## src/rtl/tcell_pkg.sv

```systemverilog
// ============================================================================
//  Module      : tcell_pkg
//  Description : Shared state encoding and direction constants for the
//                toggle-cell counter sequencer.
//  Revision    : 1.0 - initial release
// ============================================================================
`default_nettype none

package tcell_pkg;

    typedef enum logic [1:0] {
        IDLE  = 2'd0,
        CLEAR = 2'd1,
        RUN   = 2'd2,
        DONE  = 2'd3
    } state_t;

    localparam logic DIR_UP   = 1'b1;
    localparam logic DIR_DOWN = 1'b0;

endpackage

`default_nettype wire

```

## src/rtl/toggle_cell.sv

```systemverilog
// ============================================================================
//  Module      : toggle_cell
//  Description : Single-bit T flip-flop, asynchronous active-high reset to 0.
//  Revision    : 1.0 - initial release
// ============================================================================
`default_nettype none

module toggle_cell (
    input  logic clk,
    input  logic rst,
    input  logic t,
    output logic q
);

    always_ff @(posedge clk or posedge rst) begin
        if (rst) begin
            q <= 1'b0;
        end else begin
            q <= q ^ t;
        end
    end

endmodule

`default_nettype wire

```

## src/rtl/tcell_count_seq.sv

```systemverilog
// ============================================================================
//  Module      : tcell_count_seq
//  Description : Clear-then-count sequencer driving a bank of toggle cells up
//                or down to a captured limit, with done and wrap pulses.
//  Revision    : 1.0 - initial release
// ============================================================================
`default_nettype none

module tcell_count_seq
    import tcell_pkg::*;
#(
    parameter int WIDTH = 4
) (
    input  logic             clk,
    input  logic             rst,
    input  logic             start,
    input  logic             dir,
    input  logic [WIDTH-1:0] limit,
    input  logic             hold,
    input  logic             abort,
    output logic             busy,
    output logic             done,
    output logic             wrap,
    output logic [WIDTH-1:0] count
);

    state_t           r_state;
    state_t           w_next;
    logic [WIDTH-1:0] r_limit;
    logic             r_dir;
    logic             r_wrap;
    logic [WIDTH-1:0] w_t;
    logic [WIDTH-1:0] w_up;
    logic [WIDTH-1:0] w_dn;
    logic             w_step;
    logic             w_busy;
    logic             w_done;
    logic             w_match;

    assign w_match = (count == r_limit);

    // Bit i toggles on an up step when all lower bits are 1, on a down step
    // when all lower bits are 0.
    generate
        for (genvar i = 0; i < WIDTH; i++) begin : g_tvec
            if (i == 0) begin : g_lsb
                assign w_up[i] = 1'b1;
                assign w_dn[i] = 1'b1;
            end else begin : g_upper
                assign w_up[i] = &count[i-1:0];
                assign w_dn[i] = &(~count[i-1:0]);
            end
        end
    endgenerate

    always_ff @(posedge clk or posedge rst) begin
        if (rst) begin
            r_state <= IDLE;
        end else begin
            r_state <= w_next;
        end
    end

    always_comb begin
        w_next = r_state;
        case (r_state)
            IDLE:    if (start) w_next = CLEAR;
            CLEAR:   w_next = abort ? IDLE : RUN;
            RUN: begin
                if (abort) begin
                    w_next = IDLE;
                end else if (!hold && w_match) begin
                    w_next = DONE;
                end
            end
            DONE:    w_next = IDLE;
            default: w_next = IDLE;
        endcase
    end

    always_comb begin
        w_t    = '0;
        w_step = 1'b0;
        w_busy = 1'b0;
        w_done = 1'b0;
        case (r_state)
            CLEAR: begin
                w_busy = 1'b1;
                if (!abort) w_t = count;
            end
            RUN: begin
                w_busy = 1'b1;
                if (!abort && !hold && !w_match) begin
                    w_step = 1'b1;
                    w_t    = (r_dir == DIR_UP) ? w_up : w_dn;
                end
            end
            DONE:    w_done = 1'b1;
            default: ;
        endcase
    end

    always_ff @(posedge clk or posedge rst) begin
        if (rst) begin
            r_limit <= '0;
            r_dir   <= DIR_DOWN;
        end else if (r_state == IDLE && start) begin
            r_limit <= limit;
            r_dir   <= dir;
        end
    end

    // A step wraps when every bit flips: all-ones going up, all-zeros going down.
    always_ff @(posedge clk or posedge rst) begin
        if (rst) begin
            r_wrap <= 1'b0;
        end else begin
            r_wrap <= w_step & ((r_dir == DIR_UP) ? (&count) : ~(|count));
        end
    end

    generate
        for (genvar i = 0; i < WIDTH; i++) begin : g_cell
            toggle_cell u_cell (
                .clk (clk),
                .rst (rst),
                .t   (w_t[i]),
                .q   (count[i])
            );
        end
    endgenerate

    assign busy = w_busy;
    assign done = w_done;
    assign wrap = r_wrap;

endmodule

`default_nettype wire

```

## config.mk

```make
export PLATFORM = ihp-sg13g2
export DESIGN_NAME = tcell_count_seq
export DESIGN_NICKNAME = d
export VERILOG_FILES = /design/src/rtl/tcell_pkg.sv /design/src/rtl/toggle_cell.sv /design/src/rtl/tcell_count_seq.sv
export SDC_FILE = /design/constraint.sdc
export NUM_CORES = 1
export LEC_CHECK = 0
export BUFFER_PORTS_ARGS = -buffer_cell sg13g2_buf_2
export CAP_MARGIN = 0
export CELL_PAD_IN_SITES_DETAIL_PLACEMENT = 1
export CELL_PAD_IN_SITES_GLOBAL_PLACEMENT = 2
export CORE_MARGIN = 22
export CORE_UTILIZATION = 29
export DETAILED_ROUTE_END_ITERATION = 6
export PLACE_DENSITY = 0.76
export SLEW_MARGIN = 0
export SYNTH_ARGS = -nofsm -noshare
export SYNTH_HDL_FRONTEND = slang
export SYNTH_SLANG_ARGS = --single-unit
```

## constraint.sdc

```tcl
create_clock -name clk -period 1.5 [get_ports clk]
set_input_delay 0.3 -clock clk [delete_from_list [all_inputs] [get_ports clk]]
set_output_delay 0.3 -clock clk [all_outputs]
set_load 0.02 [all_outputs]
```

Yosys cells after proc, flatten, opt, wreduce, memory -nomap -nowiden
Cells that the tools add are included.
W data, S select, Z words.
- register bits: 12
- output and inout bits: 7
- logic and storage cells: 53
- eq/ne operators: 6
- multiplexer cells: 14
- bitwise logic cells: 9
- reduce and logical (&&, ||, !) cells: 16
- operator list (cell ; count):
    $mux W4 ; 3
    $mux W2 ; 4
    $pmux W2 S4 ; 1
    $pmux W4 S2 ; 1
    $reduce_and A2 Y1 ; 3
    $reduce_and A3 Y1 ; 2
    $mux W1 ; 5
    $eq A2 B2 Y1 const B ; 2
    $eq A4 B4 Y1 ; 1
    $logic_and A1 B1 Y1 ; 4
    $reduce_and A4 Y1 ; 1
    $reduce_or A4 Y1 ; 1
    $xor A1 B1 Y1 ; 4
    $logic_not A1 Y1 ; 3
    $ne A3 B3 Y1 const B ; 1
    $not A3 Y3 ; 1
    $eq A2 B1 Y1 const B ; 1
    $logic_not A2 Y1 ; 1
    $ne A2 B2 Y1 const B ; 1
    $not A1 Y1 ; 2
    $not A2 Y2 ; 1
    $reduce_or A2 Y1 ; 1
    $and A1 B1 Y1 ; 1

Longest topological paths before layout
Gate-level depths: netlist of the first run.
- depth after elaboration: 6
- depth in mapped cells: 5

Hierarchy
From an unflattened synthesis of the first run, not the netlist that was laid out.
- cells, all modules: 61
- area, all modules: 1108.6 sq um
- by module, submodules not included (module ; instances ; cells each ; area each (sq um)):
    tcell_count_seq ; 1 ; 49 ; 832.8
    toggle_cell ; 4 ; 3 ; 68.9

Worst setup path after synthesis of the first run
No wires, ideal clock.
- path type: register to register
- start: register g_cell[0].u_cell.q
- end: register g_cell[3].u_cell.q
- arrival time: 0.847 ns
- data required time: 1.378 ns
- setup slack: 0.531 ns
- cell stages (with the launch flop): 6
- path buffers: 0
- clock period less this slack: 0.969 ns
- cell sequence: dfrbpq_1 > xnor2_1 > nand4_1 > nor2b_2 > o21ai_1 > mux2_1
- word-level cells in the longest chain between the ends: 6
- ends and longest elaborated chain (element ; line ; source):
    start, declared ; toggle_cell.sv:12 ; output logic q
    start signal, assigned ; toggle_cell.sv:19 ; q <= q ^ t;
    $eq A4 B4 Y1 or $not A3 Y3 (tied branches) ; tcell_count_seq.sv:40, tcell_count_seq.sv:51 ;
    $logic_not A1 Y1 or $reduce_and A3 Y1 (tied branches) ; tcell_count_seq.sv:93, tcell_count_seq.sv:51 ;
    $logic_and A1 B1 Y1 or $mux W4 (tied branches) ; tcell_count_seq.sv:93, tcell_count_seq.sv:95 ;
    $mux W4 (*) ; tcell_count_seq.sv:93 ; if (!abort && !hold && !w_match) begin
    $pmux W4 S2 (*) ; tcell_count_seq.sv:86 ; case (r_state)
    $xor A1 B1 Y1 (*) ; toggle_cell.sv:19 ;
    end signal, assigned ; toggle_cell.sv:19 ;
    end, declared ; toggle_cell.sv:12 ;
Mark *: on every way between the ends. The rest lies on a longest branch, timed or not.
A chain may end at the register's enable or synchronous reset.

Final worst setup path of the first run
Same ends and word-level chain as after synthesis.

==> flow_metrics.env, run 1 <==
export IMPL_taps=0
export IMPL_fin_nets=95
export IMPL_r2r_setup_slack_ps=370
export IMPL_crit_arrival_ps=1190
export IMPL_drtPass1Iterations=4
export IMPL_die_area_um2=11500
export IMPL_grt_remaining_overflow=0
export IMPL_postLayoutCoreUtil=0.343
export IMPL_switching_share=0.252
export IMPL_grt_max_degree=9
export IMPL_yosysWarnings=1
export IMPL_grtUsageTotal=0.0279
export IMPL_min_from="abort"
export IMPL_crit_fanout=7
export IMPL_cts_buffer_depth=2
export IMPL_gp_congestion=0.470
export IMPL_fin_setup_tns_ps=0
export IMPL_vias=476
export IMPL_ir_drop_uv=3040
export IMPL_synth_cell_type_count=20
export IMPL_initial_core_util=0.303
export IMPL_fmax_mhz=885
export IMPL_diodes=0
export IMPL_cts_num_sinks=12
export IMPL_fill_cells=278
export IMPL_drtAntennaViolNets=0
export IMPL_ff2ff_path_depth=5
export IMPL_cts_max_level=1
export IMPL_grt_pass1_vias=534
export IMPL_leakagePower_nw=154
export IMPL_drc=0
export IMPL_syn_area_um2=1150
export IMPL_period_needed_ps=1130
export IMPL_fp_row_count=16
export IMPL_crit_type="reg -> reg"
export IMPL_final_hold_viol_count=0
export IMPL_pwr_density_cell_nw_per_um2=712
export IMPL_r2r_end="g_cell[3].u_cell.q"
export IMPL_postCtsHoldBufs=0
export IMPL_postCtsSetupBuffers=0
export IMPL_finalCritPeriodShare=0.753
export IMPL_dp_hpwl_um=1780
export IMPL_slew_headroom=0.879
export IMPL_holdPathStages=2
export IMPL_drv_fanout=0
export IMPL_hp_class="in -> reg"
export IMPL_comb_power_share=0.268
export IMPL_drive_gt1_frac=0.253
export IMPL_synth_ff_type="dfrbpq_1"
export IMPL_worst_pin_slew_ps=304
export IMPL_switchingPower_mw=0.234
export IMPL_clk_pin_slew_ps=60
export IMPL_antenna_found_initial=0
export IMPL_ys_seq_area_frac=0.510
export IMPL_multi_input_area_um2=492
export IMPL_rr_startpoint="g_cell[0].u_cell.q"
export IMPL_layout_common_cells="buf_2 (19), dfrbpq_1 (12), inv_1 (8), mux2_1 (8), o21ai_1 (6)"
export IMPL_final_common_cell="buf_2"
export IMPL_regArea_um2=588
export IMPL_clockRootBuffer="buf_2"
export IMPL_setup_violations=0
export IMPL_grt_pass1_wl_um=3320
export IMPL_synth_avg_cell_area_um2=17.2
export IMPL_cts_resized_gates=0
export IMPL_avgRoutedWirePerCell_um=25.7
export IMPL_synthesis_nets=77
export IMPL_portBuffers=16
export IMPL_seq_power_share=0.624
export IMPL_area_growth_pct=13.1
export IMPL_clock_skew_ps=1.47
export IMPL_power_frac_clock=0.108
export IMPL_wl_um=2130
export IMPL_drv_cap=0
export IMPL_via_per_inst=5.73
export IMPL_synth_seq_cells=12
export IMPL_slew_violations=0
export IMPL_clk_latency_ps=160
export IMPL_coreArea_um2=3800
export IMPL_dieHeight_um=107
export IMPL_die_w_um=107
export IMPL_internal_power_mw=0.693
export IMPL_drtIter0Drc=38
export IMPL_critPathRequiredTime_ps=1560
export IMPL_rsz0062_at_grt="no"
export IMPL_worstHoldEndpoint="r_state[1]"
export IMPL_start_kind="register"
export IMPL_end_kind="register"
export IMPL_postSynthCellCount=67
export IMPL_io_pin_count=17
export IMPL_cts_tree="done"
export IMPL_cts_buffers=3
export IMPL_status="finished clean"
-- synthesized netlist by cell type (all sizes together) (2+ instances only) --
master | count | area (um2)
dfrbpq | 12 | 588
inv | 8 | 43.5
mux2 | 8 | 145
o21ai | 6 | 54.4
nand2 | 5 | 36.3
nor2 | 5 | 36.3
buf | 4 | 29.0
xnor2 | 4 | 58.1
a22oi | 2 | 21.7
and2 | 2 | 18.1
nand2b | 2 | 18.1
nor3 | 2 | 25.4
-- layer usage --
metal,wire [um],up-vias,global-route usage,share of wire
Metal5,0,-,0,0
Metal4,0,0,0,0
Metal3,939,0,0.0418,0.44
Metal2,1200,215,0.0742,0.56
Metal1,-,261,-,-
-- sequential cells by signal, indices dropped and copies added, names as in the netlist --
register,count
r_limit,4
g_cell.u_cell.q,4
wrap,1
r_state,2
r_dir,1
-- layout make-up --
cell class,instances,share of cell area
multi-input cells,43,0.377
flip-flops and latches,12,0.451
inverters,8,0.0334
clock buffers,3,0.0209
repair buffers,17,0.117
-- metrics by stage --
stage / worst slack [ps] / hold slack, ps / instances / instance area (um2) / total power [mW]
floorplan: 531 / 307 / 67 / 1150 / 0.767
global placement: 367 / 318 / 80 / 1280 / 0.838
detailed placement: 351 / 320 / 80 / 1280 / 0.842
CTS: 331 / 262 / 83 / 1300 / 0.939
global route: 260 / 264 / 83 / 1300 / 0.975
finish: 371 / 267 / 83 / 1300 / 0.928
-- worst max-delay path: stages, from the launching register on --
cell and delay, ps:
dfrbpq_1 280, xnor2_1 130, nand4_1 210, nor2b_2 170, o21ai_1 60, mux2_1 180
-- cells by family (layout without fill, tap and decap cells) --
kind of cell           Yosys count  after routing  share of synthesized area
AO/OA/AOI/OAI                    9              9                     0.0740
XOR/XNOR                         4              4                     0.0504
buffers and inverters           12             28                     0.0630
flip-flops                      12             12                      0.510
multiplexers                     8              8                      0.126
AND/OR/NAND/NOR                 22             22                      0.176
-- worst max-delay path by stage --
| stage | start | end | depth (start not counted) | slack, ps |
|---|---|---|---|---|
| floorplan | g_cell[0].u_cell.q | g_cell[3].u_cell.q | 5 | 530 |
| global placement | g_cell[0].u_cell.q | g_cell[3].u_cell.q | 5 | 370 |
| global route | g_cell[0].u_cell.q | g_cell[3].u_cell.q | 5 | 260 |
| CTS | g_cell[0].u_cell.q | g_cell[3].u_cell.q | 5 | 330 |
| finish | g_cell[0].u_cell.q | g_cell[3].u_cell.q | 5 | 370 |
| detailed placement | g_cell[0].u_cell.q | g_cell[3].u_cell.q | 5 | 350 |
-- power by group through the flow --
stage / Combinational [mW] / Clock, mW / Sequential (mW)
after global routing: 0.277 / 0.111 / 0.587
final: 0.249 / 0.100 / 0.579
after floorplan: 0.196 / 0 / 0.572
after detailed placement: 0.253 / 0 / 0.590
after global placement: 0.250 / 0 / 0.588
after CTS: 0.254 / 0.104 / 0.581
Power figures use the tool's default switching activity.
==> run 2, diff against run 1 <==
--- a/config.mk
+++ b/config.mk
@@ -12,7 +12,7 @@
 export CORE_MARGIN = 22
 export CORE_UTILIZATION = 29
 export DETAILED_ROUTE_END_ITERATION = 6
-export PLACE_DENSITY = 0.76
+export PLACE_DENSITY = 0.78
 export SLEW_MARGIN = 0
 export SYNTH_ARGS = -nofsm -noshare
 export SYNTH_HDL_FRONTEND = slang
==> constraint.sdc (replaced) <==
create_clock -name clk -period 1.02 [get_ports clk]
set_input_delay 0.204 -clock clk [delete_from_list [all_inputs] [get_ports clk]]
set_output_delay 0.204 -clock clk [all_outputs]
set_load 0.02 [all_outputs]
==> run 2 against run 1 <==
Effect of this change: critical path depth unchanged; clock skew increased by 2.0 ps; power increased by 59%; via count increased by 16%; routed wire length increased by 21%; sequential share of layout area decreased by 4.1 points; worst setup slack got worse by 360 ps; clock power increased by 55%; utilization increased by 4.2 points; highest routed layer is now Metal4.
==> flow_metrics.env, run 2 (synthesis gave the netlist of run 1 again) <==
export IMPL_cts_tree="done"
export IMPL_cts_max_level=1
export IMPL_initial_core_util=0.303
export IMPL_drive_gt1_frac=0.333
export IMPL_worst_pin_slew_ps=302
export IMPL_crit_slowest_cell="dfrbpq_2"
export IMPL_critPathRequiredTime_ps=1080
export IMPL_path_buf_inv=0
export IMPL_final_common_cell="buf_2"
export IMPL_clockRootBuffer="buf_2"
export IMPL_clock_skew_ps=3.44
export IMPL_crit_type="reg -> reg"
export IMPL_place_ws_ps=-4.81
export IMPL_fill_cells=273
export IMPL_drv_fanout=0
export IMPL_grt_pass1_vias=564
export IMPL_coreArea_um2=3800
export IMPL_diodes=0
export IMPL_wl_um=2580
export IMPL_antenna_found_initial=0
export IMPL_drv_cap=0
export IMPL_dr_wl_metal4_um=31
export IMPL_portBuffers=16
export IMPL_rsz0062_at_grt="yes"
export IMPL_cts_buffer_depth=2
export IMPL_cpPeakStageDelay_ps=210
export IMPL_holdWs_ps=169
export IMPL_drtPass1Iterations=4
export IMPL_clk_latency_ps=170
export IMPL_period_needed_ps=1010
export IMPL_fmax_mhz=995
export IMPL_vias=552
export IMPL_die_w_um=107
export IMPL_area_growth_pct=26.9
export IMPL_cts_num_sinks=12
export IMPL_clk_pin_slew_ps=70
export IMPL_slew_violations=0
export IMPL_end_kind="register"
export IMPL_final_hold_viol_count=0
export IMPL_drtIter0Drc=19
export IMPL_postLayoutCoreUtil=0.385
export IMPL_pwr_density_cell_nw_per_um2=1010
export IMPL_grtUsageTotal=0.0329
export IMPL_crit_fanout=6
export IMPL_drtAntennaViolNets=0
export IMPL_regArea_um2=601
export IMPL_leakagePower_nw=145
export IMPL_taps=0
export IMPL_slew_headroom=0.879
export IMPL_postCtsHoldBufs=0
export IMPL_ir_drop_uv=3590
export IMPL_fp_row_count=16
export IMPL_layout_common_cells="buf_2 (21), buf_1 (13), inv_1 (8), mux2_1 (8), dfrbpq_2 (7)"
export IMPL_largest_registers="g_cell.u_cell.q (4), r_limit (4), r_state (2)"
export IMPL_fin_nets=111
export IMPL_drc=0
export IMPL_gp_congestion=0.453
export IMPL_crit_arrival_ps=1060
export IMPL_grt_max_degree=8
export IMPL_setup_slack_ps=14.8
export IMPL_start_kind="register"
export IMPL_dieHeight_um=107
export IMPL_crit_family="simple AND/OR/NAND/NOR gates"
export IMPL_grt_pass1_wl_um=3840
export IMPL_hp_class="in -> reg"
export IMPL_avgRoutedWirePerCell_um=26.1
export IMPL_wl_metal3_um=958
export IMPL_cts_buffers=3
export IMPL_setup_violations=0
export IMPL_via_per_inst=5.58
export IMPL_status="finished clean"
export IMPL_finalCritPeriodShare=0.986
export IMPL_multi_input_area_um2=495
export IMPL_wl_metal2_um=1600
export IMPL_path_cells="xnor2_1, nand4_1, nor2b_2, o21ai_1, mux2_1"
export IMPL_io_pin_count=17
export IMPL_grt_remaining_overflow=0
export IMPL_die_area_um2=11500
export IMPL_dp_hpwl_um=2100
export IMPL_highest_layer="Metal4"
==> run 2: routing by layer <==
metal	global-route usage	vias up
Metal1	-	294
Metal2	0.104	254
Metal3	0.0372	4
Metal4	0	0
Metal5	0	-
==> run 2: area by class of cell <==
class                      count  area share
clock buffer                   3      0.0186
timing repair buffer          33       0.202
sequential                    12       0.411
multi-input combinational     43       0.339
inverter                       8      0.0298
==> run 2: metrics by stage <==
| stage | cells | power (mW) | setup TNS [ps] | area, um2 |
|---|---|---|---|---|
| floorplan | 67 | 1.13 | 0 | 1150 |
| global route | 99 | 1.55 | -121 | 1460 |
| finish | 99 | 1.48 | 0 | 1460 |
| detailed placement | 87 | 1.27 | -4.81 | 1330 |
| global placement | 87 | 1.25 | 0 | 1330 |
| CTS | 92 | 1.44 | 0 | 1380 |
==> run 2: final timing paths <==
check                      startpoint                 end  slack, ps  cells after the start
setup / recovery           r_limit[1]  g_cell[3].u_cell.q         10                      5
hold / removal                  abort          r_state[1]        170                      2
setup reg to reg           r_limit[1]  g_cell[3].u_cell.q         10                      5
hold reg to reg            r_limit[0]          r_limit[0]        340                      1
max in group asynchronous         rst          r_state[0]        460                      3
min in group asynchronous         rst          r_limit[1]        390                      2
==> run 2: timing repair <==
action                     CTS  global route
cloned                       0             0
pin swaps                    1             2
gates resized for setup      2            10
setup buffers                2             7
setup endpoints to repair    3             5
==> run 2: power breakdown <==
part / switching (mW) / internal, mW / total, mW
sequential: 0.0515 / 0.794 / 0.846
combinational: 0.240 / 0.239 / 0.479
clock: 0.0955 / 0.0590 / 0.155
==> run 2: worst register-to-register path: stages, from the launching register on <==
cell and delay [ps]:
dfrbpq_2 210, xnor2_1 90, nand4_1 190, nor2b_2 160, o21ai_1 60, mux2_1 180
